File: src/rtl/serial_addsub.sv
// serial_addsub
// -----------------------------------------------------------------------------
// Bit-serial adder/subtractor. Two WIDTH-bit operands are latched on an
// accepted start and processed one bit per clock, LSB first, through a
// single carry flip-flop. Subtraction is a + ~b + ~c_in, so c_out = 1 means
// "no borrow".
//
// Handshake: start is sampled only in IDLE or DONE. busy is high while bits
// are processed. done is a one-cycle pulse in the cycle the result becomes
// valid. busy and done are never high together. Holding start high in DONE
// chains the next operation with no idle gap.
//
// Ports
//   clock      rising-edge clock
//   reset      synchronous, active-low reset
//   start      operation request
//   sub        0 = add, 1 = subtract (sampled with start)
//   c_in       carry-in / borrow-in (sampled with start)
//   a, b       operands (sampled with start)
//   busy       high while bits are being processed
//   done       one-cycle result-valid pulse
//   sum        parallel result, held until the next accepted start
//   c_out      final carry (subtract: 1 = no borrow)
//   ovf        signed overflow
//   sum_bit    registered serial result bit from the latest RUN edge
//   dbg_state  current FSM state (0 IDLE, 1 RUN, 2 DONE)
// -----------------------------------------------------------------------------
module serial_addsub #(
  parameter int WIDTH = 8
) (
  input  logic             clock,
  input  logic             reset,
  input  logic             start,
  input  logic             sub,
  input  logic             c_in,
  input  logic [WIDTH-1:0] a,
  input  logic [WIDTH-1:0] b,
  output logic             busy,
  output logic             done,
  output logic [WIDTH-1:0] sum,
  output logic             c_out,
  output logic             ovf,
  output logic             sum_bit,
  output logic [1:0]       dbg_state
);

  localparam int CW = (WIDTH > 1) ? $clog2(WIDTH) : 1;
  localparam logic [CW-1:0] LAST = CW'(WIDTH - 1);

  typedef enum logic [1:0] {
    S_IDLE = 2'd0,
    S_RUN  = 2'd1,
    S_DONE = 2'd2
  } state_t;

  state_t           r_state;
  state_t           w_next;

  logic [WIDTH-1:0] r_a;
  logic [WIDTH-1:0] r_b;
  logic [WIDTH-1:0] r_res;
  logic [CW-1:0]    r_cnt;
  logic             r_carry;
  logic [WIDTH-1:0] r_sum;
  logic             r_c_out;
  logic             r_ovf;
  logic             r_sum_bit;

  logic             w_accept;
  logic             w_last;
  logic             w_s;
  logic             w_cy;

  // A new operation can only be taken while no bits are in flight.
  assign w_accept = start && ((r_state == S_IDLE) || (r_state == S_DONE));
  assign w_last   = (r_state == S_RUN) && (r_cnt == LAST);

  // Full adder on the current LSBs.
  assign w_s  = r_a[0] ^ r_b[0] ^ r_carry;
  assign w_cy = (r_a[0] & r_b[0]) | (r_a[0] & r_carry) | (r_b[0] & r_carry);

  // State register.
  always_ff @(posedge clock) begin
    if (!reset) begin
      r_state <= S_IDLE;
    end else begin
      r_state <= w_next;
    end
  end

  // Next-state logic.
  always_comb begin
    w_next = r_state;
    case (r_state)
      S_IDLE:  if (start) w_next = S_RUN;
      S_RUN:   if (w_last) w_next = S_DONE;
      S_DONE:  w_next = start ? S_RUN : S_IDLE;
      default: w_next = S_IDLE;
    endcase
  end

  // Datapath.
  always_ff @(posedge clock) begin
    if (!reset) begin
      r_a       <= '0;
      r_b       <= '0;
      r_res     <= '0;
      r_cnt     <= '0;
      r_carry   <= 1'b0;
      r_sum     <= '0;
      r_c_out   <= 1'b0;
      r_ovf     <= 1'b0;
      r_sum_bit <= 1'b0;
    end else if (w_accept) begin
      r_a     <= a;
      r_b     <= sub ? ~b : b;
      r_carry <= c_in ^ sub;
      r_cnt   <= '0;
      r_res   <= '0;
    end else if (r_state == S_RUN) begin
      r_a       <= r_a >> 1;
      r_b       <= r_b >> 1;
      r_carry   <= w_cy;
      r_res     <= {w_s, r_res[WIDTH-1:1]};
      r_cnt     <= r_cnt + 1'b1;
      r_sum_bit <= w_s;
      if (w_last) begin
        // On the MSB edge r_carry is the carry into the MSB and w_cy the
        // carry out of it; their XOR is signed overflow.
        r_sum   <= {w_s, r_res[WIDTH-1:1]};
        r_c_out <= w_cy;
        r_ovf   <= r_carry ^ w_cy;
      end
    end
  end

  assign busy      = (r_state == S_RUN);
  assign done      = (r_state == S_DONE);
  assign sum       = r_sum;
  assign c_out     = r_c_out;
  assign ovf       = r_ovf;
  assign sum_bit   = r_sum_bit;
  assign dbg_state = r_state;

endmodule
File: config.mk
export PLATFORM = ihp-sg13g2
export DESIGN_NAME = serial_addsub
export DESIGN_NICKNAME = d
export VERILOG_FILES = /design/src/rtl/serial_addsub.sv
export SDC_FILE = /design/constraint.sdc
export NUM_CORES = 1
export LEC_CHECK = 0
export BUFFER_PORTS_ARGS = -buffer_cell sg13g2_buf_2
export CAP_MARGIN = 5
export CORE_MARGIN = 20
export CORE_UTILIZATION = 40
export DETAILED_ROUTE_END_ITERATION = 8
export GPL_TIMING_DRIVEN = 0
export SYNTH_ARGS = -nofsm -noshare
export SYNTH_HDL_FRONTEND = slang
export SYNTH_SLANG_ARGS = --single-unit
File: constraint.sdc
create_clock -name clock -period 0.8 [get_ports clock]
set_input_delay 0.08 -clock clock [delete_from_list [all_inputs] [get_ports clock]]
set_output_delay 0.08 -clock clock [all_outputs]
set_load 0.01 [all_outputs]
== Yosys cells after proc, flatten, opt, wreduce, memory -nomap -nowiden ==
Cells that the tools add are included.

* Bits in registers: 41
* Bits of input ports: 21
* Output and inout bits: 15
* Word-level logic and storage cells: 48

* $add $sub $neg: 1
* Equality and inequality tests: 5
* Mux-type cells: 11
* Bitwise gates (word level): 12
* Reduce and logical (&&, ||, !) cells: 9

{| class="wikitable"
|+ Operator list
! operator !! count
|-
| 8-bit 2-to-1 mux || 5
|-
| 8-bit NOT || 1
|-
| 2-bit one-hot mux with 3 select lines || 1
|-
| 2-bit 2-to-1 mux || 2
|-
| 2-bit AND reduction || 2
|-
| 1-bit XOR || 4
|-
| 3-bit by 1-bit adder with 3-bit output, second input constant || 1
|-
| 1-bit AND || 3
|-
| 3-bit == test, second input constant || 1
|-
| 1-bit 2-to-1 mux || 3
|-
| 3-bit AND reduction || 1
|-
| 2-bit by 1-bit == test with 1-bit output, second input constant || 1
|-
| 2-bit == test, second input constant || 1
|-
| 1-bit logical AND || 2
|-
| 2-bit logical NOT || 1
|-
| 2-bit by 1-bit inequality test with 1-bit output, second input constant || 1
|-
| 2-bit inequality test, second input constant || 1
|-
| 1-bit NOT || 2
|-
| 1-bit OR || 2
|-
| 2-bit nonzero test || 1
|-
| 2-bit OR reduction || 1
|-
| 1-bit logical OR || 1
|}

== Logic depth before layout (Yosys ltp) ==
Gate-level depths: netlist (run 1).

* Depth after elaboration: 5
* Gate-level depth with buffers: 6

== Worst setup path after synthesis (run 1) ==
OpenSTA, ideal clock, no wires.

* Path kind: reg-to-reg
* Start: reg r_state[0], in the netlist dbg_state[0]
* End: reg r_ovf, in the netlist ovf
* Setup time: 0.126 ns
* Arrival time: 0.719 ns
* Data required time: 0.674 ns
* Path slack: -0.046 ns
* Stages on the path, launching flop included: 6
* Path buffers: 1
* Clock period less this slack: 0.846 ns
* Cell sequence: dfrbpq_1 > nand2b_2 > buf_4 > nor2_2 > nand2_1 > a21oi_1

* Cells in the longest elaborated chain, start to end: 5
* Elaborated cells on any way between the ends: 8
* Those cells by class: 2 x eq/ne; 1 x bitwise; 5 x reduce/logical

{| class="wikitable"
|+ Ends and longest elaborated chain
! element !! RTL line !! text
|-
| start: declaration || 56 || <nowiki>state_t r_state;</nowiki>
|-
| start signal: assignment || 87 || <nowiki>r_state <= w_next;</nowiki>
|-
| 2-bit == test / 2-bit logical NOT (equally long branches) || 75 || <nowiki>assign w_accept = start && ((r_state == S_IDLE) || (r_state == S_DONE));</nowiki>
|-
| 1-bit logical OR || 75 ||
|-
| 1-bit logical AND || 75 ||
|-
| 1-bit NOT (no line) || n/a ||
|-
| 3-bit AND reduction (no line) (*) || n/a ||
|-
| end signal: assignment || 132 || <nowiki>r_ovf <= r_carry ^ w_cy;</nowiki>
|-
| end: declaration || 66 || <nowiki>logic r_ovf;</nowiki>
|}

Mark *: on every way between the ends. The rest lies on a longest branch, timed or not.
A chain may end at the register's enable or synchronous reset.

== Final worst setup path (run 1) ==
* Start: reg r_state[1], in the netlist dbg_state[1]
* End: reg r_a[5]

* Cells in the longest elaborated chain, start to end: 4
* Elaborated cells on any way between the ends: 7
* Those cells by class: 2 x eq/ne; 1 x mux; 4 x reduce/logical

{| class="wikitable"
|+ Ends and longest elaborated chain
! element !! RTL line !! text
|-
| 2-bit == test / 2-bit logical NOT (equally long branches) || 75 ||
|-
| 1-bit logical OR || 75 ||
|-
| 1-bit logical AND || 75 ||
|-
| 8-bit 2-to-1 mux / 2-bit nonzero test (equally long branches) || n/a ||
|-
| end signal: assignment || 121 || <nowiki>r_a <= r_a >> 1;</nowiki>
|-
| end: declaration || 59 || <nowiki>logic [WIDTH-1:0] r_a;</nowiki>
|}

Parallel ways exist; a longest one is shown, timed or not.

==> results of run 1 <==
[layout make-up]
| class | instances | area [um^2] | share of cell area, % |
|---|---|---|---|
| inverter | 2 | 16.33 | 0.3075 |
| sequential | 40 | 1969 | 37.07 |
| clock buffer | 15 | 174.2 | 3.280 |
| tie | 40 | 290.3 | 5.466 |
| buffer | 12 | 226.8 | 4.271 |
| timing repair buffer | 69 | 1018 | 19.17 |
| multi-input combinational | 139 | 1617 | 30.44 |
[cells in the final DEF, fill, tap and decap left out, drive strengths merged]
cell type	instances
a21oi	32
a221oi	1
a22oi	16
buf	96
dfrbpq	40
inv	2
nand2	43
nand2b	4
nand3	3
nand3b	1
nor2	9
nor2b	2
nor3	1
o21ai	13
tiehi	40
xnor2	3
xor2	11
[kinds of logic after synthesis]
group                     after synthesis
AOI/OAI and AO/OA                      62
xor gates and xnor gates               14
buffers and inverters                  15
DFF                                    40
other                                   1
and+or+nand+nor                        63
[cells in the mapped netlist, drive strengths merged, types with 3 or more instances]
cell type,count,share of area [%]
buf,13,3.9
nand3,3,0.80
xor2,11,4.7
a22oi,16,5.1
o21ai,13,3.4
xnor2,3,1.3
nand2,43,9.1
nor2,9,2.1
a21oi,32,8.5
nand2b,4,1.2
dfrbpq,40,57
[worst register-to-register path: stages (launching register included)]
cell and delay, ps:
dfrbpq_2 190, nand2b_2 110, inv_4 50, buf_16 80, nor2_2 110, buf_8 110
buf_16 70, nand2_2 50, a21oi_2 70
[per-stage QoR]
| step | TNS [ps] | hold WS [ps] | utilization (%) | instances |
|---|---|---|---|---|
| floorplan | -218.6 | 188.9 | - | 234 |
| global placement | -3123 | 277.2 | 50.43 | 268 |
| detailed placement | -14120 | 278.4 | 51.70 | 282 |
| CTS | -3248 | 29.19 | 63.56 | 313 |
| global route | -6223 | 28.24 | 66.28 | 317 |
| finish | -4476 | 45.26 | 66.28 | 317 |
[flip-flops by register name, indices dropped and copies added (netlist names)]
signal     cells
c_out          1
r_res          7
sum_bit        1
sum            8
r_b            8
dbg_state      2
r_carry        1
r_a            8
r_cnt          3
ovf            1
[worst paths after layout]
kind | startpoint | end | depth (start not counted) | slack, ps
setup / recovery | dbg_state[1] | r_a[5] | 8 | -170
hold / removal | reset | dbg_state[1] | 3 | 50
setup reg to reg | dbg_state[1] | r_a[5] | 8 | -170
hold reg to reg | r_b[3] | r_b[3] | 2 | 300
[per-layer routing]
metal	wire, um	vias to the layer above	track usage, %	part of all wire (%)
Metal4	222	0	0.1346	2.8
Metal1	-	902	-	-
Metal3	3216	26	9.355	41
Metal2	4373	761	16.55	56
Metal5	0	-	0	0
[timing repair]
action	CTS	global route
resized for setup	94	36
setup buffers	17	3
hold buffers	0	0
pin swaps	17	12
setup endpoints to repair	41	42
endpoints found under the hold margin	0	0
[power groups by stage]
stage               clock network [uW]  logic (uW)  registers [uW]
floorplan                            0         215            2860
global placement                     0         307            2860
detailed placement                   0         332            2870
CTS                                999         574            2830
global route                      1070         688            2840
finish                             973         643            2840
==> run summary, run 1 <==
status = complete, but fails checks
violated checks = negative setup slack
Cell Int Power = 3649 uW
# H-tree levels = 3
critical path class = flop to flop
DR DRC count = 0
pre-CTS setup slack = -508.4 ps
register bit total from synthesis = 40
post-route cell area = 5311 um^2
Die Span X = 132.5 um
setup ws final = -168.0 ps
Slew Viols, Final = 0
Tapcells = 0
initial drt markers = 55
Syn Inst Count = 195
Avg Cell Area, Syn = 17.54 um^2
final setup vio count = 39
share of cells above drive strength 1 = 49.84%
Initial Util = 42.69%
slowest CP cell = dfrbpq_2
routed vias = 1689
IO buf count = 34
# diodes = 0
simple-gate share of the synthesized area = 14.75%
max-fanout violation count = 0
worst hold path type = primary input to flop
Antenna Nets Post-Route = 0
gr ovfl total = 0
P&R area growth vs syn = 55.28%
first-pass GRT wire length = 11950 um
die area = 17550 um^2
Synth Flop Type = dfrbpq_1
Critical Path Most Common Cell = buf_16
clock-pin slew on the worst setup and hold paths = 40 ps
vias in the first global route = 1797
Crit Path Max Fanout = 8
Critical Path RT = 910 ps
register share of total power = 63.7%
sequential share of the synthesized area = 57.30%
FMAX = 1.033 GHz
slew margin rel. = 91.27%
CP Cell Sequence = nand2b_2, inv_4, buf_16, nor2_2, buf_8, buf_16, nand2_2, a21oi_2
Synth cell types = 24
largest family of logic cells by synthesized area = compound AO/OA/AOI/OAI gates
XOR/XNOR Fraction of Synth Area = 5.943%
Yosys Warn Count = 1
Clock Tree Buf Depth = 2
synthesized area = 3420 um^2
Comb pwr share = 14.4%
Post-DP Area = 4142 um^2
Crit path max-delay family = buffers and inverters
Vias per Instance = 5.328
antenna violations before repair = 0
final hold violation count = 0
clock share of power = 21.8%
unrepaired setup endpoints after global routing = true
total power = 4454 uW
Final #Nets = 334
Worst Path Buf+Inv = 4
I/O Pins = 36
CP startpoint kind = flop
core box area = 8012 um^2
Max stage delay on crit path = 190 ps
Die Ht = 132.5 um
first drt pass iteration count = 4
Power Density = 838.7 nW/um^2
CP arrival = 1070 ps
CTS tree = done
multiplexer share of the synthesized area = 0%
period utilisation layout = 121.0%
Worst Skew = 6.499 ps
Sink Count = 40
number of buffers created by CTS = 9
GPL Wtd Cong = 0.4882
complex-gate fraction of the synthesized area = 17.44%
fillers = 372
Root Driver = buf_4
largest net degree at the start of global routing = 10
Static Leak = 0.2148 uW
CP endpoint kind = flop
Final Critical Period = 968.0 ps
# rows = 23
All-Layer GR Usage = 6.274%
final WL = 7812 um
Peak VDD IR = 6869 uV
Max Cap Viol = 0
Detail Placement HPWL = 5190 um
Tightest Pin Transition = 218.9 ps
WL/cell = 24.64 um
switching share of power = 18.07%
Switch Pwr = 804.8 uW
Skew-Pair Late Insertion Delay = 230 ps
Note: power is estimated with default switching activity, not from simulation.
==> inputs of run 2 (changes only) <==
Settings changed: SKIP_CTS_REPAIR_TIMING set to 1.
Clock period 0.8 ns to 1.1 ns, I/O delays scaled along.
==> run 2 against run 1 <==
  * The flow now finishes without violations
  * Worst hold slack gained 31 ps
  * Total power down 34%
  * Via count is 7.2% lower
  * Clock power fell by 36%
  * Non-clock buffer count is 14 lower
  * Setup slack improved by 230 ps
  * Cell count decreased by 6.3%
  * Maximum frequency decreased by 7.0%
  * Sequential share of layout area is 7.9 points higher
==> run summary, run 2 (synthesized netlist as in run 1, its figures left out) <==
WL/cell = 22.37 um (-9.2%)
Post-DP Area = 4121 um^2 (-0.53%)
P&R area growth vs syn = 27.53%
Peak VDD IR = 6416 uV (-6.6%)
Critical Path RT = 1200 ps (+290 ps)
Register Area = 1963 um^2 (-0.28%)
CP arrival = 1140 ps (+70 ps)
initial drt markers = 68 (+24%)
Slew Viols, Final = 0 (unchanged)
Sink Count = 40 (unchanged)
period utilisation layout = 94.58% (-26 points)
leading cell types in the layout, fill and taps excluded = 44 x buf_2, 43 x nand2_1, 40 x tiehi, 38 x dfrbpq_1, 32 x a21oi_1
CP endpoint kind = flop
post-route cell area = 4362 um^2 (-18%)
reg2reg setup slack = 60 ps (+230 ps)
# H-tree levels = 3 (unchanged)
slew margin rel. = 90.55% (-0.72 points)
Die Span X = 132.5 um (unchanged)
Crit Path Max Fanout = 8 (unchanged)
Antenna Nets Post-Route = 0 (unchanged)
Initial Util = 42.69% (unchanged)
Worst Skew = 2.938 ps (-3.560 ps)
GPL Wtd Cong = 0.4996 (+2.3%)
commonest non-fill, non-tap cell in the layout = buf_2
critical path class = flop to flop
Reg-to-Reg End = r_b[3]
HP Start = a[7]
final WL = 6645 um (-15%)
Root Driver = buf_4
setup ws final = 59.63 ps (+227.6 ps)
grt peak-use layer = Metal2
Static Leak = 0.2421 uW (+13%)
Final Critical Period = 1040 ps (+72.36 ps)
Skew-Pair Late Insertion Delay = 230 ps (about the same)
GR Util Metal2 = 13.62% (-2.9 points)
routed wl Metal3 = 2962 um (-7.9%)
Tapcells = 0 (unchanged)
Die Ht = 132.5 um (unchanged)
Vias per Instance = 5.279 (-0.91%)
Max Cap Viol = 0 (unchanged)
Metal2 WL = 3610 um (-17%)
# diodes = 0 (unchanged)
CTS tree = done
IO buf count = 34 (unchanged)
final setup vio count = 0 (-100%)
Min-Delay Endpoint = r_a[7]
wire length on Metal4 = 72 um (-68%)
max-fanout violation count = 0 (unchanged)
RR Startpoint = dbg_state[1]
Final #Nets = 320 (-4.2%)
I/O Pins = 36 (unchanged)
vias in the first global route = 1632 (-9.2%)
DR DRC count = 0 (unchanged)
area of the multi-input gates = 1305 um^2 (-19%)
reg2reg path depth = 8 (unchanged)
number of buffers created by CTS = 9 (unchanged)
fillers = 487 (+31%)
Tightest Pin Transition = 236.9 ps (+18.10 ps)
die area = 17550 um^2 (unchanged)
Metal4 usage = 0% (-0.13 points)
pre-CTS setup slack = -216.7 ps (+291.7 ps)
gr ovfl total = 0 (unchanged)
All-Layer GR Usage = 5.440% (-0.83 points)
first-pass GRT wire length = 10350 um (-13%)
status = complete, no violations
routed vias = 1568 (-7.2%)
Metal3 Use GR = 8.750% (-0.60 points)
WHS = 76.36 ps (+31.10 ps)
core box area = 8012 um^2 (unchanged)
FMAX = 0.9612 GHz (-7.0%)
worst hold path type = primary input to flop
first drt pass iteration count = 4 (unchanged)
clock-pin slew on the worst setup and hold paths = 40 ps (about the same)
hold depth = 3 (unchanged)
Power Density = 673.6 nW/um^2 (-20%)
largest net degree at the start of global routing = 9 (-1)
Detail Placement HPWL = 5133 um (-1.1%)
share of cells above drive strength 1 = 23.91% (-26 points)
CP startpoint kind = flop
# rows = 23 (unchanged)
final core utilization = 54.44% (-12 points)
antenna violations before repair = 0 (unchanged)
Clock Tree Buf Depth = 2 (unchanged)
final hold violation count = 0 (unchanged)
## run 2: cell count changes in the layout (fill, tap and decap cells not counted), sizes merged
cell	previous run	this run
buf	96	76
## run 2: layout make-up
type / count / area share, %
Sequential cell: 40 / 45.01
Inverter: 2 / 0.3744
Timing Repair Buffer: 54 / 12.02
Clock buffer: 9 / 2.995
Multi-Input combinational cell: 139 / 29.91
Tie cell: 40 / 6.656
Buffer: 13 / 3.037
## run 2: worst max-delay path by stage
| stage | start | to | slack, ps |
|---|---|---|---|
| 6_report | dbg_state[1] | r_b[3] | 60 |
| 5_1_grt | dbg_state[1] | r_b[0] | -20 |
| 4_1_cts | dbg_state[1] | r_b[4] | -230 |
| 3_3_place_gp | dbg_state[0] | sum[4] | 120 |
| 2_1_floorplan | dbg_state[0] | ovf | 250 |
| 3_5_place_dp | dbg_state[1] | r_b[4] | -220 |
## run 2: worst max-delay path, cell delays in order, from the launching register on
cell      delay [ps]
dfrbpq_2         210
nand2b_2         110
inv_4             30
buf_4             90
nor2_2           120
buf_8            110
buf_4            110
nand2_1           60
a21oi_1           80
## run 2: metal layers
layer | vias up | share of wire (%)
Metal1 | 868 | -
Metal2 | 690 | 54
Metal3 | 10 | 45
Metal4 | 0 | 1.1
Metal5 | - | 0
## run 2: metrics by stage
| stage | TNS, ps | cells | total power (uW) |
|---|---|---|---|
| floorplan | 0 | 234 | 2228 |
| global placement | 0 | 268 | 2299 |
| detailed placement | -3802 | 283 | 2319 |
| CTS | -4344 | 292 | 2939 |
| global route | -15.76 | 297 | 3039 |
| finish | 0 | 297 | 2938 |
## run 2: report_power, final
part	internal (uW)	total, uW	switching, uW
Combinational	117	259	142
Sequential	2030	2060	26.1
Clock	300	620	320
==> inputs of run 3 (changes only) <==
Settings changed: CORE_MARGIN 20 to 24.
Clock period 1.1 ns to 1.35 ns, I/O delays scaled along.
==> run 3 against run 2 <==
  * Wire length rose by 2.3%
  * Highest routed layer unchanged
  * Die area rose by 12%
  * Non-clock buffer count fell by 1
==> run summary, run 3 (synthesized netlist as in run 1, its figures left out) <==
All-Layer GR Usage = 5.024% (-0.42 points)
Crit Path Max Fanout = 8 (unchanged)
antenna violations before repair = 0 (unchanged)
CP startpoint kind = flop
final WL = 6800 um (+2.3%)
unrepaired setup endpoints after global routing = false
Root Driver = buf_4
Power Density = 557.8 nW/um^2 (-17%)
Register Area = 1960 um^2 (-0.18%)
Switch Pwr = 405.0 uW (-17%)
routed vias = 1559 (-0.57%)
FMAX = 0.8165 GHz (-15%)
fillers = 475 (-2.5%)
area of the multi-input gates = 1305 um^2 (unchanged)
Skew-Pair Late Insertion Delay = 230 ps (about the same)
# rows = 23 (unchanged)
I/O Pins = 36 (unchanged)
Sink Count = 40 (unchanged)
die area = 19730 um^2 (+12%)
clock share of power = 21.4% (+0.3 points)
slew margin rel. = 90.12% (-0.43 points)
Final #Nets = 319 (-0.31%)
slowest CP cell = dfrbpq_1
Post-DP Area = 4121 um^2 (unchanged)
reg2reg setup slack = 130 ps (+70 ps)
Comb pwr share = 8.5% (-0.3 points)
CP Cell Sequence = nor2b_2, buf_2, buf_1, buf_2, buf_1, a22oi_1, a21oi_1
max-fanout violation count = 0 (unchanged)
Die Ht = 140.5 um (+6.0%)
number of buffers created by CTS = 9 (unchanged)
Final Critical Period = 1225 ps (+184.3 ps)
final hold violation count = 0 (unchanged)
status = complete, no violations
CP endpoint kind = flop
# diodes = 0 (unchanged)
final non-filler cell total = 296 (-0.34%)
Max Cap Viol = 0 (unchanged)
final core utilization = 53.51% (-0.93 points)
Cell Int Power = 1986 uW (-19%)
DR DRC count = 0 (unchanged)
Initial Util = 42.69% (unchanged)
# H-tree levels = 3 (unchanged)
post-route cell area = 4287 um^2 (-1.7%)
gr ovfl total = 0 (unchanged)
largest net degree at the start of global routing = 9 (unchanged)
CTS tree = done
Tightest Pin Transition = 247.6 ps (+10.67 ps)
Max stage delay on crit path = 240 ps (+30 ps)
Vias per Instance = 5.267 (-0.24%)
Critical Path RT = 1450 ps (+250 ps)
WL/cell = 22.97 um (+2.7%)
Static Leak = 0.2469 uW (+2.0%)
register share of total power = 70.1% (about the same)
clock-pin slew on the worst setup and hold paths = 40 ps (about the same)
worst hold path type = primary input to flop
period utilisation layout = 90.72% (-3.9 points)
commonest non-fill, non-tap cell in the layout = buf_2
Worst Skew = 4.889 ps (+1.951 ps)
CP arrival = 1320 ps (+180 ps)
Slew Viols, Final = 0 (unchanged)
IO buf count = 34 (unchanged)
leading cell types in the layout, fill and taps excluded = 46 x buf_2, 43 x nand2_1, 40 x dfrbpq_1, 40 x tiehi, 32 x a21oi_1
Clock Tree Buf Depth = 2 (unchanged)
first drt pass iteration count = 4 (unchanged)
Antenna Nets Post-Route = 0 (unchanged)
Tapcells = 0 (unchanged)
P&R area growth vs syn = 25.36%
core box area = 8012 um^2 (unchanged)
final setup vio count = 0 (unchanged)
share of cells above drive strength 1 = 21.28% (-2.6 points)
vias in the first global route = 1637 (+0.31%)
total power = 2391 uW (-19%)
Detail Placement HPWL = 5346 um (+4.2%)
critical path class = flop to flop
first-pass GRT wire length = 10760 um (+4.0%)
placed cells = 283 (unchanged)
initial drt markers = 105 (+54%)
switching share of power = 16.93% (+0.33 points)
Peak VDD IR = 4050 uV (-37%)
Die Span X = 140.5 um (+6.0%)
GPL Wtd Cong = 0.5037 (+0.82%)
==> run 3: cell type report <==
| class | count | area share (%) |
|---|---|---|
| flip-flops and latches | 40 | 45.70 |
| multi-input cells | 139 | 30.43 |
| plain buffers | 13 | 3.089 |
| repair buffers | 53 | 10.58 |
| inverters | 2 | 0.3809 |
| tie cells | 40 | 6.771 |
| clock buffers | 9 | 3.047 |
==> run 3: stage by stage <==
| stage | setup TNS [ps] | setup slack, ps | hold slack, ps |
|---|---|---|---|
| after floorplan | 0 | 504.5 | 243.9 |
| after global placement | 0 | 371.7 | 280.4 |
| after detailed placement | 0 | 13.52 | 290.0 |
| after CTS | -3.990 | -3.990 | 88.20 |
| after global routing | 0 | 25.42 | 86.25 |
| final | 0 | 125.3 | 101.4 |
==> run 3: power groups by stage <==
stage	logic, uW	clock network, uW	registers, uW
2_1_floorplan	124	0	1690
3_5_place_dp	195	0	1700
4_1_cts	195	529	1680
5_1_grt	227	577	1680
3_3_place_gp	179	0	1690
6_report	203	512	1680
==> run 3: critical path: cells and delay by family (launching register included) <==
family / cells / cell delay, ps
flops: 1 / 240
compound gates: 2 / 180
buf+inv: 4 / 590
simple gates: 1 / 80
==> run 3: path summary, 6_finish.rpt <==
check	from	endpoint	cells past startpoint
max	dbg_state[0]	r_b[4]	7
max reg2reg	dbg_state[0]	r_b[4]	7
min	reset	sum[7]	3
min reg2reg	r_a[5]	r_a[5]	2
==> run 3: layer usage <==
layer   part of all wire, %  track usage, %  routed length, um  vias to the layer above
Metal1                    -               -                  -                      861
Metal2                   54           12.39               3640                      680
Metal3                   45           8.172               3056                       18
Metal4                  1.5               0                102                        0
Metal5                    0               0                  0                        -
